--- src/rtl/seven_seg_pkg.sv ---
// Shared types and segment code table for the seven-segment scan driver.
// Provides seg_t, SEG_BLANK, SEG_CODE[16] and hex_to_seg().
package seven_seg_pkg;

    // Active-low segments {g,f,e,d,c,b,a}; bit 0 is segment a.
    typedef logic [6:0] seg_t;

    localparam seg_t SEG_BLANK = 7'h7F;

    localparam seg_t SEG_CODE [16] = '{
        7'h40, 7'h79, 7'h24, 7'h30,
        7'h19, 7'h12, 7'h02, 7'h78,
        7'h00, 7'h10, 7'h08, 7'h03,
        7'h46, 7'h21, 7'h06, 7'h0E
    };

    function automatic seg_t hex_to_seg(input logic [3:0] hex);
        return SEG_CODE[hex];
    endfunction

endpackage

--- src/rtl/seven_seg_scan_driver_if.sv ---
// Display-side bundle for seven_seg_scan_driver.
// master: drives en/load/value/dp_in/blank_mask; slave: drives seg/dp/an/frame_start/pending.
interface seven_seg_scan_driver_if
    import seven_seg_pkg::*;
#(
    parameter int NUM_DIGITS = 4
);
    logic                    en;
    logic                    load;
    logic [4*NUM_DIGITS-1:0] value;
    logic [NUM_DIGITS-1:0]   dp_in;
    logic [NUM_DIGITS-1:0]   blank_mask;
    seg_t                    seg;
    logic                    dp;
    logic [NUM_DIGITS-1:0]   an;
    logic                    frame_start;
    logic                    pending;

    modport master (
        output en, load, value, dp_in, blank_mask,
        input  seg, dp, an, frame_start, pending
    );

    modport slave (
        input  en, load, value, dp_in, blank_mask,
        output seg, dp, an, frame_start, pending
    );

endinterface

--- src/rtl/seven_seg_scan_driver_seg_hex_lut.sv ---
// Combinational hex digit to active-low segment pattern lookup.
// Ports: hex (4-bit digit in), seg (seg_t pattern out).
module seg_hex_lut
    import seven_seg_pkg::*;
(
    input  logic [3:0] hex,
    output seg_t       seg
);

    assign seg = hex_to_seg(hex);

endmodule

--- src/rtl/seven_seg_scan_driver.sv ---
// Time-multiplexed common-anode seven-segment driver with frame-synchronous double buffering.
// Ports: clk, rst (async high), bus (slave modport). Optional macro: SEVEN_SEG_LZS_EN (leading-zero suppression).
module seven_seg_scan_driver
    import seven_seg_pkg::*;
#(
    parameter int NUM_DIGITS  = 4,
    parameter int REFRESH_DIV = 50000
) (
    input  logic                   clk,
    input  logic                   rst,
    seven_seg_scan_driver_if.slave bus
);

    localparam int CNT_W = $clog2(REFRESH_DIV);
    localparam int IDX_W = (NUM_DIGITS > 1) ? $clog2(NUM_DIGITS) : 1;
    localparam int VAL_W = 4 * NUM_DIGITS;

    localparam logic [CNT_W-1:0] TICK_LAST = CNT_W'(REFRESH_DIV - 1);
    localparam logic [IDX_W-1:0] IDX_LAST  = IDX_W'(NUM_DIGITS - 1);

    logic [CNT_W-1:0]      tick_cnt;
    logic [IDX_W-1:0]      idx;
    logic [VAL_W-1:0]      stage_val;
    logic [VAL_W-1:0]      disp_val;
    logic [NUM_DIGITS-1:0] stage_dp;
    logic [NUM_DIGITS-1:0] disp_dp;
    logic                  pending_q;
    logic                  frame_start_q;
    seg_t                  seg_q;
    logic                  dp_q;
    logic [NUM_DIGITS-1:0] an_q;

    logic       advance;
    logic       frame_wrap;
    logic       apply;
    logic [3:0] cur_hex;
    seg_t       lut_seg;
    logic       cur_blank;
    logic       lzs_blank;

    assign advance    = bus.en && (tick_cnt == TICK_LAST);
    assign frame_wrap = advance && (idx == IDX_LAST);
    assign apply      = frame_wrap && pending_q;

    // Refresh counter and digit index; both freeze while disabled.
    always_ff @(posedge clk or posedge rst) begin
        if (rst) begin
            tick_cnt <= '0;
            idx      <= '0;
        end else if (bus.en) begin
            if (advance) begin
                tick_cnt <= '0;
                idx      <= (idx == IDX_LAST) ? '0 : idx + 1'b1;
            end else begin
                tick_cnt <= tick_cnt + 1'b1;
            end
        end
    end

    // Staging/display double buffer. A load coinciding with the
    // wrap moves the old staging out and keeps the new one pending.
    always_ff @(posedge clk or posedge rst) begin
        if (rst) begin
            stage_val     <= '0;
            stage_dp      <= '0;
            disp_val      <= '0;
            disp_dp       <= '0;
            pending_q     <= 1'b0;
            frame_start_q <= 1'b0;
        end else begin
            if (bus.load) begin
                stage_val <= bus.value;
                stage_dp  <= bus.dp_in;
            end
            if (apply) begin
                disp_val <= stage_val;
                disp_dp  <= stage_dp;
            end
            frame_start_q <= apply;
            if (bus.load) begin
                pending_q <= 1'b1;
            end else if (frame_wrap) begin
                pending_q <= 1'b0;
            end
        end
    end

    assign cur_hex   = disp_val[4*idx +: 4];
    assign cur_blank = bus.blank_mask[idx];

    seg_hex_lut u_lut (
        .hex (cur_hex),
        .seg (lut_seg)
    );

`ifdef SEVEN_SEG_LZS_EN
    // Dark when this digit and all higher ones are zero; digit 0 always shown.
    assign lzs_blank = (idx != '0) && ((disp_val >> (4*idx)) == '0);
`else
    assign lzs_blank = 1'b0;
`endif

    always_ff @(posedge clk or posedge rst) begin
        if (rst) begin
            an_q  <= '1;
            seg_q <= SEG_BLANK;
            dp_q  <= 1'b1;
        end else if (!bus.en) begin
            an_q  <= '1;
            seg_q <= SEG_BLANK;
            dp_q  <= 1'b1;
        end else begin
            an_q  <= ~(NUM_DIGITS'(1) << idx);
            seg_q <= (cur_blank || lzs_blank) ? SEG_BLANK : lut_seg;
            dp_q  <= cur_blank ? 1'b1 : ~disp_dp[idx];
        end
    end

    assign bus.seg         = seg_q;
    assign bus.dp          = dp_q;
    assign bus.an          = an_q;
    assign bus.frame_start = frame_start_q;
    assign bus.pending     = pending_q;

endmodule

--- src/flat_wrapper.sv ---
// flat-port wrapper written by rule: the top's interface ports become plain ports
module seven_seg_scan_driver_flat import seven_seg_pkg::*;
#(
    parameter int NUM_DIGITS  = 4,
    parameter int REFRESH_DIV = 50000
)
  (clk, rst, bus_en, bus_load, bus_value, bus_dp_in, bus_blank_mask, bus_seg, bus_dp, bus_an, bus_frame_start, bus_pending);
  seven_seg_scan_driver_if #(.NUM_DIGITS(NUM_DIGITS)) bus_i ();
  input  logic clk;
  input  logic rst;
  input wire logic [$bits(bus_i.en)-1:0] bus_en;
  input wire logic [$bits(bus_i.load)-1:0] bus_load;
  input wire logic [$bits(bus_i.value)-1:0] bus_value;
  input wire logic [$bits(bus_i.dp_in)-1:0] bus_dp_in;
  input wire logic [$bits(bus_i.blank_mask)-1:0] bus_blank_mask;
  output wire logic [$bits(bus_i.seg)-1:0] bus_seg;
  output wire logic [$bits(bus_i.dp)-1:0] bus_dp;
  output wire logic [$bits(bus_i.an)-1:0] bus_an;
  output wire logic [$bits(bus_i.frame_start)-1:0] bus_frame_start;
  output wire logic [$bits(bus_i.pending)-1:0] bus_pending;
  assign bus_i.en = bus_en;
  assign bus_i.load = bus_load;
  assign bus_i.value = bus_value;
  assign bus_i.dp_in = bus_dp_in;
  assign bus_i.blank_mask = bus_blank_mask;
  assign bus_seg = bus_i.seg;
  assign bus_dp = bus_i.dp;
  assign bus_an = bus_i.an;
  assign bus_frame_start = bus_i.frame_start;
  assign bus_pending = bus_i.pending;
  seven_seg_scan_driver #(.NUM_DIGITS(NUM_DIGITS), .REFRESH_DIV(REFRESH_DIV)) u_core (.clk(clk), .rst(rst), .bus(bus_i));
endmodule
--- config.mk ---
export PLATFORM = asap7
export DESIGN_NAME = seven_seg_scan_driver_flat
export DESIGN_NICKNAME = d
export VERILOG_FILES = /design/src/rtl/seven_seg_pkg.sv /design/src/rtl/seven_seg_scan_driver_if.sv /design/src/rtl/seven_seg_scan_driver_seg_hex_lut.sv /design/src/rtl/seven_seg_scan_driver.sv /design/src/flat_wrapper.sv
export SDC_FILE = /design/constraint.sdc
export NUM_CORES = 1
export LEC_CHECK = 0
export BUFFER_PORTS_ARGS = -buffer_cell BUFx2_ASAP7_75t_R
export CELL_PAD_IN_SITES_DETAIL_PLACEMENT = 1
export CELL_PAD_IN_SITES_GLOBAL_PLACEMENT = 2
export CORE_MARGIN = 1
export CORE_UTILIZATION = 40
export CORNER = BC
export CTS_CLUSTER_SIZE = 28
export DETAILED_ROUTE_END_ITERATION = 10
export PLACE_DENSITY = 0.83
export SETUP_SLACK_MARGIN = 50.0
export SLEW_MARGIN = 20
export SYNTH_ARGS = -nofsm -noshare
export SYNTH_HDL_FRONTEND = slang
export SYNTH_HIERARCHICAL = 1
export SYNTH_MINIMUM_KEEP_SIZE = 0
export SYNTH_SLANG_ARGS = --single-unit
--- constraint.sdc ---
# times in ps, capacitances in fF
create_clock -name clk -period 290 [get_ports clk]
set_clock_uncertainty 10 [all_clocks]
set_input_delay 14.5 -clock clk [delete_from_list [all_inputs] [get_ports clk]]
set_output_delay 14.5 -clock clk [all_outputs]
set_load 5 [all_outputs]
==> flow_metrics.py, run 1 <==
metrics = {
    "synth": {
        "synth_comb_area_leader": "simple AND/OR/NAND/NOR gates",
        "yosysTopAreaCellShare": 0.506,
        "yosysTopAreaCell": "DFFASRHQNx1",
        "syn_area_um2": 53.9,
        "synth_cells": 377,
        "synth-adder-area-share": 0.00243,
        "synth_cell_type_count": 30,
        "synth-seq-cells": 72,
        "yosys.area_share.simple": 0.210,
        "synthTopCellsByCount": "DFFASRHQNx1 (72), INVx1 (66), OA21x2 (45)",
        "syn_area_per_cell_um2": 0.143,
        "yosys-top-cells-area": "DFFASRHQNx1 (51%), OA21x2 (8.5%), OR4x1 (5.7%)",
        "yosys.area_share.xor_xnor": 0.0327,
        "synthArstFlopShare": 1.00,
        "yosysWarningCount": 34,
        "synth_compound_area_frac": 0.154,
        "synth.most_common_cell": "DFFASRHQNx1",
        "ys_seq_area_frac": 0.506,
        "ys.flop_type": "DFFASRHQNx1",
    },
    "clock_network": {
        "cts_buffers": 9,
        "tritoncts": "built",
        "clk_pin_slew_ps": 17,
        "cts_buffer_depth": 2,
        "cts.sinks": 72,
        "clock_latency_ps": 47,
        "cts-htree-levels": 3,
        "cts-root-buf": "BUFx4",
    },
    "outcome": {
        "status": "finished clean",
    },
    "grt": {
        "grt_pass1_wl_um": 1700,
        "grt.overflow.total": 0,
        "grt_pass1_vias": 3609,
        "grt_usage": 0.0715,
        "grt_start_max_net_pins": 43,
    },
    "setup_path": {
        "critical_path_arrival_ps": 260,
        "worstSetupEndpointType": "flip-flop",
        "required_ps": 313,
        "critPathKind": "reg2reg",
        "cp-start-kind": "flip-flop",
        "crit_fanout": 12,
    },
    "floorplan": {
        "die-area_um2": 185,
        "core-area_um2": 131,
        "rows": 42,
        "io_pins": 42,
        "initial_utilization": 0.411,
        "die_w_um": 13.6,
        "die_y_um": 13.6,
    },
    "timing": {
        "worstMarginPinSlew_ps": 119,
        "setup_viol": 0,
        "min_period_ps": 237,
        "max_freq_mhz": 4220,
        "setup_slack_ps": 53.3,
        "holdWs_ps": 2.39,
        "final_hold_viol_count": 0,
        "finalSetupTns_ps": 0,
        "rsz0062_at_grt": "true",
        "drv_slew": 0,
        "relSlewSlack": 0.628,
        "final.period_utilization": 0.816,
    },
    "route": {
        "wirelength_um": 1030,
        "drt_iter0_drc": 91,
        "drt_pass1_iterations": 2,
        "remaining_drc_errors": 0,
        "vias_per_cell": 5.79,
        "drtAntennaViolNets": 0,
        "wl_per_cell_um": 1.58,
        "vias": 3755,
    },
    "placement": {
        "dp_hpwl_um": 670,
        "gp_congestion": 0.532,
        "io_buffers": 41,
        "dp_slack_ps": 30.4,
    },
    "power": {
        "power.density_nw_per_um2": 13900,
        "p_leak_nw": 34.4,
        "ir_drop_mv": 3.93,
    },
    "layout": {
        "fin_nets": 587,
        "antenna_cells": 0,
        "drive_gt1_frac": 0.417,
        "area_growth_pct": 27.5,
        "final_util": 0.524,
    },
    "job": {
        "max_cap_violations": 0,
    },
    "hold_path": {
        "hp-class": "in2reg",
    },
}
## critical path, cell delays in order, from the launching register on
cell and delay, ps:
DFFASRHQNx1 50, BUFx2 30, OA211x2 26, AO21x2 27, INVx2 13, AND2x2 21
AND3x1 19, AO21x1 12, OR2x2 14
## final timing paths
kind / startpoint / to / depth (start not counted) / slack [ps]
setup / recovery: u_core/idx[0] / u_core/bus.seg[6] / 8 / 53
hold / removal: bus_en / u_core/bus.an[1] / 4 / 2
setup reg to reg: u_core/idx[0] / u_core/bus.seg[6] / 8 / 53
hold reg to reg: u_core/disp_val[7] / u_core/disp_val[7] / 2 / 39
max in group asynchronous: rst / u_core/disp_val[12] / 5 / 194
min in group asynchronous: rst / u_core/tick_cnt[10] / 4 / 3
## area by class of cell
| cell class | instances | area, um2 |
|---|---|---|
| Fill cell | 930 | 62.3 |
| Sequential cell | 72 | 27.3 |
| Multi-Input combinational cell | 213 | 21.5 |
| Timing Repair Buffer | 122 | 9.24 |
| Tie cell | 72 | 3.15 |
| Inverter | 69 | 3.13 |
| Tap cell | 84 | 2.45 |
| Clock buffer | 13 | 1.63 |
| Clock inverter | 3 | 0.262 |
## state kept, by name, summed over array words and instances, names as in the netlist
register	flops
u_core/disp_dp	4
u_core/bus.seg	7
u_core/tick_cnt	16
u_core/stage_val	16
u_core/disp_val	16
u_core/bus.dp	1
u_core/stage_dp	4
u_core/bus.pending	1
u_core/bus.an	4
u_core/bus.frame_start	1
u_core/idx	2
## metrics by stage
step	instances	power (mW)	instance area [um2]
finish	648	0.953	68.7
global route	648	0.986	68.7
CTS	643	0.951	68.3
detailed placement	558	0.648	61.3
global placement	558	0.644	61.3
floorplan	448	0.618	57.1
## metal layers
metal / vias up / wire length [um] / GRT usage
M5: 0 / 25 / 0.0222
M1: 1525 / - / -
M2: 2105 / 431 / 0.164
M6: 0 / 0 / 0
M7: - / 0 / 0
M3: 100 / 513 / 0.143
M4: 25 / 55 / 0.0219
## kinds of logic (layout without fill, tap and decap cells)
logic type	after synthesis	count (layout)
AND/OR/NAND/NOR	121	121
buffers and inverters	91	207
AO/OA/AOI/OAI	80	80
flip-flops	72	72
XOR/XNOR	11	11
adder cells (fa/ha/maj)	1	1
other	1	72
## report_power, final
part           switching [mW]  internal, mW  total, mW  leakage [nW]
Sequential             0.0539         0.366      0.419          8.52
Clock                   0.136         0.147      0.282          1.53
Combinational           0.112         0.140      0.252          24.3
## timing repair
action                     CTS  global route
setup endpoints to repair    7            26
setup buffers                1             4
resized for setup            3             1
gates cloned                 0             1
hold endpoints to repair    50             0
hold buffers                68             0
## cells in the final DEF (no fill, tap or decap), types with 2 or more instances in the layout
cell	count
OA211x2	6
INVx1	65
DFFASRHQNx1	72
OA21x2	45
OR2x2	13
NOR2x1	3
INVx2	3
BUFx6f	3
TIEHIx1	72
AND3x1	9
BUFx12	2
AO21x1	11
OR4x1	30
OAI21x1	9
XNOR2x2	5
AO21x2	5
BUFx2	111
XOR2x2	6
BUFx4	9
AO22x1	2
OR5x1	4
BUFx3	9
OR3x1	16
AND2x2	10
NAND2x1	33
(Power assumes the default switching activity.)
==> run 2: changes to the inputs <==
==> constraint.sdc (replaced) <==
# times in ps, capacitances in fF
create_clock -name clk -period 250 [get_ports clk]
set_clock_uncertainty 10 [all_clocks]
set_input_delay 12.5 -clock clk [delete_from_list [all_inputs] [get_ports clk]]
set_output_delay 12.5 -clock clk [all_outputs]
set_load 5 [all_outputs]
==> run 2 against run 1 <==
- sequential share of layout area down 3.1 points
- largest cell class unchanged
- cell count up 7.9%
- non-clock buffer count up 51
- highest routed layer unchanged
- combinational power up 57%
- core utilization up 4.4 points
==> flow_metrics.py, run 2 (same netlist as run 1, synthesis figures left out) <==
metrics = {
    "outcome": {
        "status": "finished clean",
    },
    "job": {
        "max_cap_violations": 0,
    },
    "clock_network": {
        "cts_buffers": 9,
        "cts-htree-levels": 3,
        "cts-root-buf": "BUFx4",
        "clk_pin_slew_ps": 18,
        "cts_buffer_depth": 2,
        "cts.sinks": 72,
        "clock_latency_ps": 48,
        "tritoncts": "built",
    },
    "timing": {
        "worstMarginPinSlew_ps": 86.8,
        "min_period_ps": 229,
        "max_freq_mhz": 4370,
        "final.period_utilization": 0.915,
        "rsz0062_at_grt": "true",
        "drv_slew": 0,
        "setup_viol": 0,
        "relSlewSlack": 0.729,
        "final_hold_viol_count": 0,
        "holdWs_ps": 3.21,
        "finalSetupTns_ps": 0,
    },
    "route": {
        "wl_per_cell_um": 1.73,
        "wirelength_um": 1210,
        "wl_m4_um": 72,
        "drtAntennaViolNets": 0,
        "drt_pass1_iterations": 4,
        "remaining_drc_errors": 0,
        "drt_iter0_drc": 49,
        "top_layer": "M5",
        "wl_m3_um": 647,
        "vias": 4039,
        "m2_length_um": 468,
        "vias_per_cell": 5.78,
    },
    "floorplan": {
        "die_w_um": 13.6,
        "io_pins": 42,
        "core-area_um2": 131,
        "rows": 42,
        "die-area_um2": 185,
        "initial_utilization": 0.411,
        "die_y_um": 13.6,
    },
    "setup_path": {
        "worstSetupEndpointType": "flip-flop",
        "crit_fanout": 7,
        "required_ps": 273,
        "critPathKind": "reg2reg",
        "critical_path_arrival_ps": 252,
        "cp-start-kind": "flip-flop",
    },
    "placement": {
        "io_buffers": 41,
        "dp_hpwl_um": 683,
        "gp_congestion": 0.529,
    },
    "layout": {
        "layout_commonest_cell": "BUFx2",
        "largest_registers": "u_core/disp_val x16, u_core/stage_val x16, u_core/tick_cnt x16",
        "most-common-layout-cells": "BUFx2 (112), DFFASRHQNx1 (72), TIEHIx1 (72)",
        "area_growth_pct": 38.2,
        "drive_gt1_frac": 0.478,
        "antenna_cells": 0,
        "fin_nets": 638,
    },
    "power": {
        "seqPwrFrac": 0.386,
        "switching_share": 0.306,
        "power.density_nw_per_um2": 16300,
        "pwr-share-clk": 0.287,
        "comb_power_share": 0.326,
        "p_int_mw": 0.842,
        "p_leak_nw": 41.4,
        "ir_drop_mv": 6.32,
        "netSwitchingPower_mw": 0.371,
    },
    "grt": {
        "grt_start_max_net_pins": 48,
        "grt.overflow.total": 0,
        "grt_pass1_wl_um": 1900,
        "grt_pass1_vias": 3990,
        "grt_usage": 0.0812,
    },
    "hold_path": {
        "hp-class": "in2reg",
    },
}
-- run 2: cell types whose count changed in the layout (fill, tap and decap cells not counted), sizes merged --
cell,delta
BUF,+51
-- run 2: power groups by stage --
stage	Combinational, mW	Clock, mW	Sequential (mW)
6_report	0.396	0.348	0.469
5_1_grt	0.413	0.368	0.473
4_1_cts	0.348	0.352	0.469
3_5_place_dp	0.282	0	0.485
3_3_place_gp	0.279	0	0.484
2_1_floorplan	0.236	0	0.483
-- run 2: worst max-delay path: stages (launching register included) --
cell,delay (ps)
DFFASRHQNx1,51
BUFx6f,22
BUFx6f,14
OA211x2,21
AO21x1,20
INVx1,12
AND3x1,24
AO21x1,14
AO21x1,12
OR2x2,14
-- run 2: path summary, 6_finish.rpt --
path / from / end / slack [ps] / depth (start not counted)
worst min-delay path: bus_dp_in[0] / u_core/stage_dp[0] / 3 / 5
max in group asynchronous: rst / u_core/disp_val[7] / 154 / 6
worst min register to register: u_core/disp_dp[1] / u_core/disp_dp[1] / 40 / 2
min in group asynchronous: rst / u_core/tick_cnt[9] / 8 / 5
worst max register to register: u_core/idx[0] / u_core/bus.seg[6] / 21 / 9
worst max-delay path: u_core/idx[0] / u_core/bus.seg[6] / 21 / 9
-- run 2: final cells by class --
type,count,area (um2)
fill,993,56.6
tap,84,2.45
clock buffer,13,1.79
timing repair buffer,173,14.5
tie,72,3.15
inverter,69,3.18
multi-input combinational,213,21.9
clock inverter,3,0.233
sequential,72,27.3
-- run 2: metrics by stage --
step / power [mW] / cell area (um2) / worst slack (ps) / utilization / std cells
6_report: 1.21 / 74.5 / 21.4 / 0.568 / 699
5_1_grt: 1.25 / 74.5 / 13.4 / 0.568 / 699
4_1_cts: 1.17 / 72.4 / 21.9 / 0.553 / 679
3_5_place_dp: 0.767 / 62.1 / 11.9 / 0.474 / 567
3_3_place_gp: 0.762 / 62.1 / 15.8 / 0.474 / 567
2_1_floorplan: 0.718 / 57.4 / 25.2 / - / 448
-- run 2: timing repair --
action,CTS,global route
gates cloned,7,3
setup buffers,18,17
hold buffers,71,0
endpoints found under the hold margin,52,0
pin swaps,12,19
endpoints found under the setup margin,34,35
gates resized for setup,34,11
-- run 2: routing by layer --
layer  up-vias  track usage
M1        1626            -
M2        2259        0.174
M3         135        0.177
M4          19       0.0254
M5           0       0.0181
M6           0            0
M7           -            0
==> run 3: changes to the inputs <==
--- a/config.mk
+++ b/config.mk
@@ -6,14 +6,14 @@
 export NUM_CORES = 1
 export LEC_CHECK = 0
 export BUFFER_PORTS_ARGS = -buffer_cell BUFx2_ASAP7_75t_R
-export CELL_PAD_IN_SITES_DETAIL_PLACEMENT = 1
-export CELL_PAD_IN_SITES_GLOBAL_PLACEMENT = 2
+export CELL_PAD_IN_SITES_DETAIL_PLACEMENT = 0
+export CELL_PAD_IN_SITES_GLOBAL_PLACEMENT = 1
 export CORE_MARGIN = 1
-export CORE_UTILIZATION = 40
+export CORE_UTILIZATION = 48
 export CORNER = BC
 export CTS_CLUSTER_SIZE = 28
 export DETAILED_ROUTE_END_ITERATION = 10
-export PLACE_DENSITY = 0.83
+export PLACE_DENSITY = 0.84
 export SETUP_SLACK_MARGIN = 50.0
 export SLEW_MARGIN = 20
 export SYNTH_ARGS = -nofsm -noshare
==> run 3 against run 2 <==
- clock-buffer cell count did not move
- die area decreased by 14%
- critical endpoint is now u_core/bus.seg[0]
- sequential power decreased by 0.9%
- core utilization grew 11 points
- critical path depth did not move
- register-to-register slack better by 3 ps
- highest routed layer unchanged
- critical path type unchanged
==> flow_metrics.py, run 3 (same netlist as run 1, synthesis figures left out) <==
metrics = {
    "timing": {
        "final_hold_viol_count": 0,
        "setup_slack_ps": 24.8,
        "worstMarginPinSlew_ps": 129,
        "drv_slew": 0,
        "final.period_utilization": 0.901,
        "finalSetupTns_ps": 0,
        "max_freq_mhz": 4440,
        "rsz0062_at_grt": "true",
        "relSlewSlack": 0.596,
        "min_period_ps": 225,
        "setup_viol": 0,
    },
    "setup_path": {
        "path_depth": 9,
        "max_stage_delay_ps": 52,
        "cp-start-kind": "flip-flop",
        "critical_path_arrival_ps": 250,
        "reg2reg_depth": 9,
        "cpLargestDelayFamily": "compound AO/OA/AOI/OAI gates",
        "worstSetupEndpointType": "flip-flop",
        "required_ps": 275,
        "crit_top_cell": "AO21x2",
        "crit_fanout": 8,
        "critical_path.cell_chain": "BUFx6f > NAND2x2 > OA211x2 > AO21x2 > INVx6 > AND2x4 > AO32x1 > AO21x2 > OR2x2",
        "critPathBufInv": 2,
        "critPathKind": "reg2reg",
        "cpMaxStageDelayCell": "DFFASRHQNx1",
    },
    "layout": {
        "area_growth_pct": 36.4,
        "largest_registers": "u_core/disp_val x16, u_core/stage_val x16, u_core/tick_cnt x16",
        "drive_gt1_frac": 0.475,
        "most-common-layout-cells": "BUFx2 (135), DFFASRHQNx1 (72), TIEHIx1 (72)",
        "fillCellCount": 559,
        "layout_commonest_cell": "BUFx2",
        "fin_nets": 639,
        "antenna_cells": 0,
    },
    "job": {
        "max_cap_violations": 0,
    },
    "route": {
        "wl_per_cell_um": 1.49,
        "drt_iter0_drc": 112,
        "drtAntennaViolNets": 0,
        "remaining_drc_errors": 0,
        "drt_pass1_iterations": 3,
        "wirelength_um": 1030,
        "vias_per_cell": 5.88,
        "vias": 4065,
    },
    "floorplan": {
        "die_w_um": 12.6,
        "die-area_um2": 159,
        "io_pins": 42,
        "initial_utilization": 0.499,
        "die_y_um": 12.6,
        "core-area_um2": 108,
        "rows": 38,
    },
    "outcome": {
        "status": "finished clean",
    },
    "clock_network": {
        "clk_pin_slew_ps": 25,
        "cts_buffers": 9,
        "cts-root-buf": "BUFx2",
        "cts-htree-levels": 3,
        "cts_buffer_depth": 2,
        "clock_latency_ps": 48,
        "tritoncts": "built",
        "cts.sinks": 72,
    },
    "power": {
        "power.density_nw_per_um2": 15100,
        "ir_drop_mv": 9.57,
        "p_leak_nw": 40.2,
    },
    "placement": {
        "dp_hpwl_um": 631,
        "gp_congestion": 0.531,
        "dp_slack_ps": 17.6,
        "io_buffers": 41,
    },
    "grt": {
        "grt.overflow.total": 0,
        "grt_usage": 0.0820,
        "grt_pass1_wl_um": 1720,
        "grt_pass1_vias": 3803,
        "grt_start_max_net_pins": 39,
    },
    "hold_path": {
        "hp-class": "in2reg",
        "min_path_cells": 5,
    },
}
[run 3: worst register-to-register path, stage delays in order (launching register included)]
cell and delay, ps:
DFFASRHQNx1 52, BUFx6f 20, NAND2x2 7, OA211x2 25, AO21x2 30, INVx6 10
AND2x4 15, AO32x1 18, AO21x2 12, OR2x2 13
[run 3: cell type report]
| class | instances | area, um2 | area share |
|---|---|---|---|
| clock buffer | 13 | 1.31 | 0.0178 |
| inverter | 69 | 3.15 | 0.0428 |
| multi-input combinational | 213 | 21.9 | 0.298 |
| timing repair buffer | 174 | 14.4 | 0.195 |
| sequential | 72 | 27.3 | 0.371 |
| clock inverter | 2 | 0.146 | 0.00198 |
| tap | 76 | 2.22 | 0.0301 |
| tie | 72 | 3.15 | 0.0428 |
[run 3: what timing repair did]
| action | CTS | global route |
|---|---|---|
| setup buffers | 21 | 7 |
| cloned | 6 | 1 |
| pin swaps | 13 | 15 |
| endpoints found under the hold margin | 61 | 14 |
| hold buffers | 70 | 14 |
| setup endpoints to repair | 35 | 35 |
| resized for setup | 34 | 6 |
[run 3: stage by stage]
stage | hold slack, ps | utilization | area [um2] | instances | total power [mW]
6_report | 2.40 | 0.681 | 73.5 | 691 | 1.11
5_1_grt | 0.346 | 0.681 | 73.5 | 691 | 1.15
4_1_cts | 0.521 | 0.662 | 71.6 | 669 | 1.09
3_5_place_dp | 14.7 | 0.571 | 61.7 | 557 | 0.765
3_3_place_gp | 14.7 | 0.571 | 61.7 | 557 | 0.760
2_1_floorplan | -2.46 | - | 57.4 | 448 | 0.718
[run 3: worst paths after layout]
check | startpoint | to | slack, ps
worst max-delay path | u_core/idx[0] | u_core/bus.seg[0] | 25
worst min-delay path | bus_dp_in[2] | u_core/stage_dp[2] | 2
max in group asynchronous | rst | u_core/disp_val[14] | 152
min in group asynchronous | rst | u_core/stage_val[7] | 6
worst min register to register | u_core/disp_val[6] | u_core/disp_val[6] | 40
worst max register to register | u_core/idx[0] | u_core/bus.seg[0] | 25
[run 3: per-layer routing]
layer	track usage	up-vias	wire length (um)
M1	-	1627	-
M2	0.177	2210	384
M3	0.173	205	540
M4	0.0271	23	86
M5	0.0247	0	21
M6	0	0	0
M7	0	-	0
[run 3: report_power, final]
| group | switching [mW] | internal (mW) | total, mW | leakage (nW) |
|---|---|---|---|---|
| Combinational | 0.162 | 0.211 | 0.373 | 30.6 |
| Sequential | 0.0422 | 0.422 | 0.465 | 8.52 |
| Clock | 0.150 | 0.120 | 0.270 | 1.07 |
| Total | 0.354 | 0.753 | 1.11 | 40.2 |
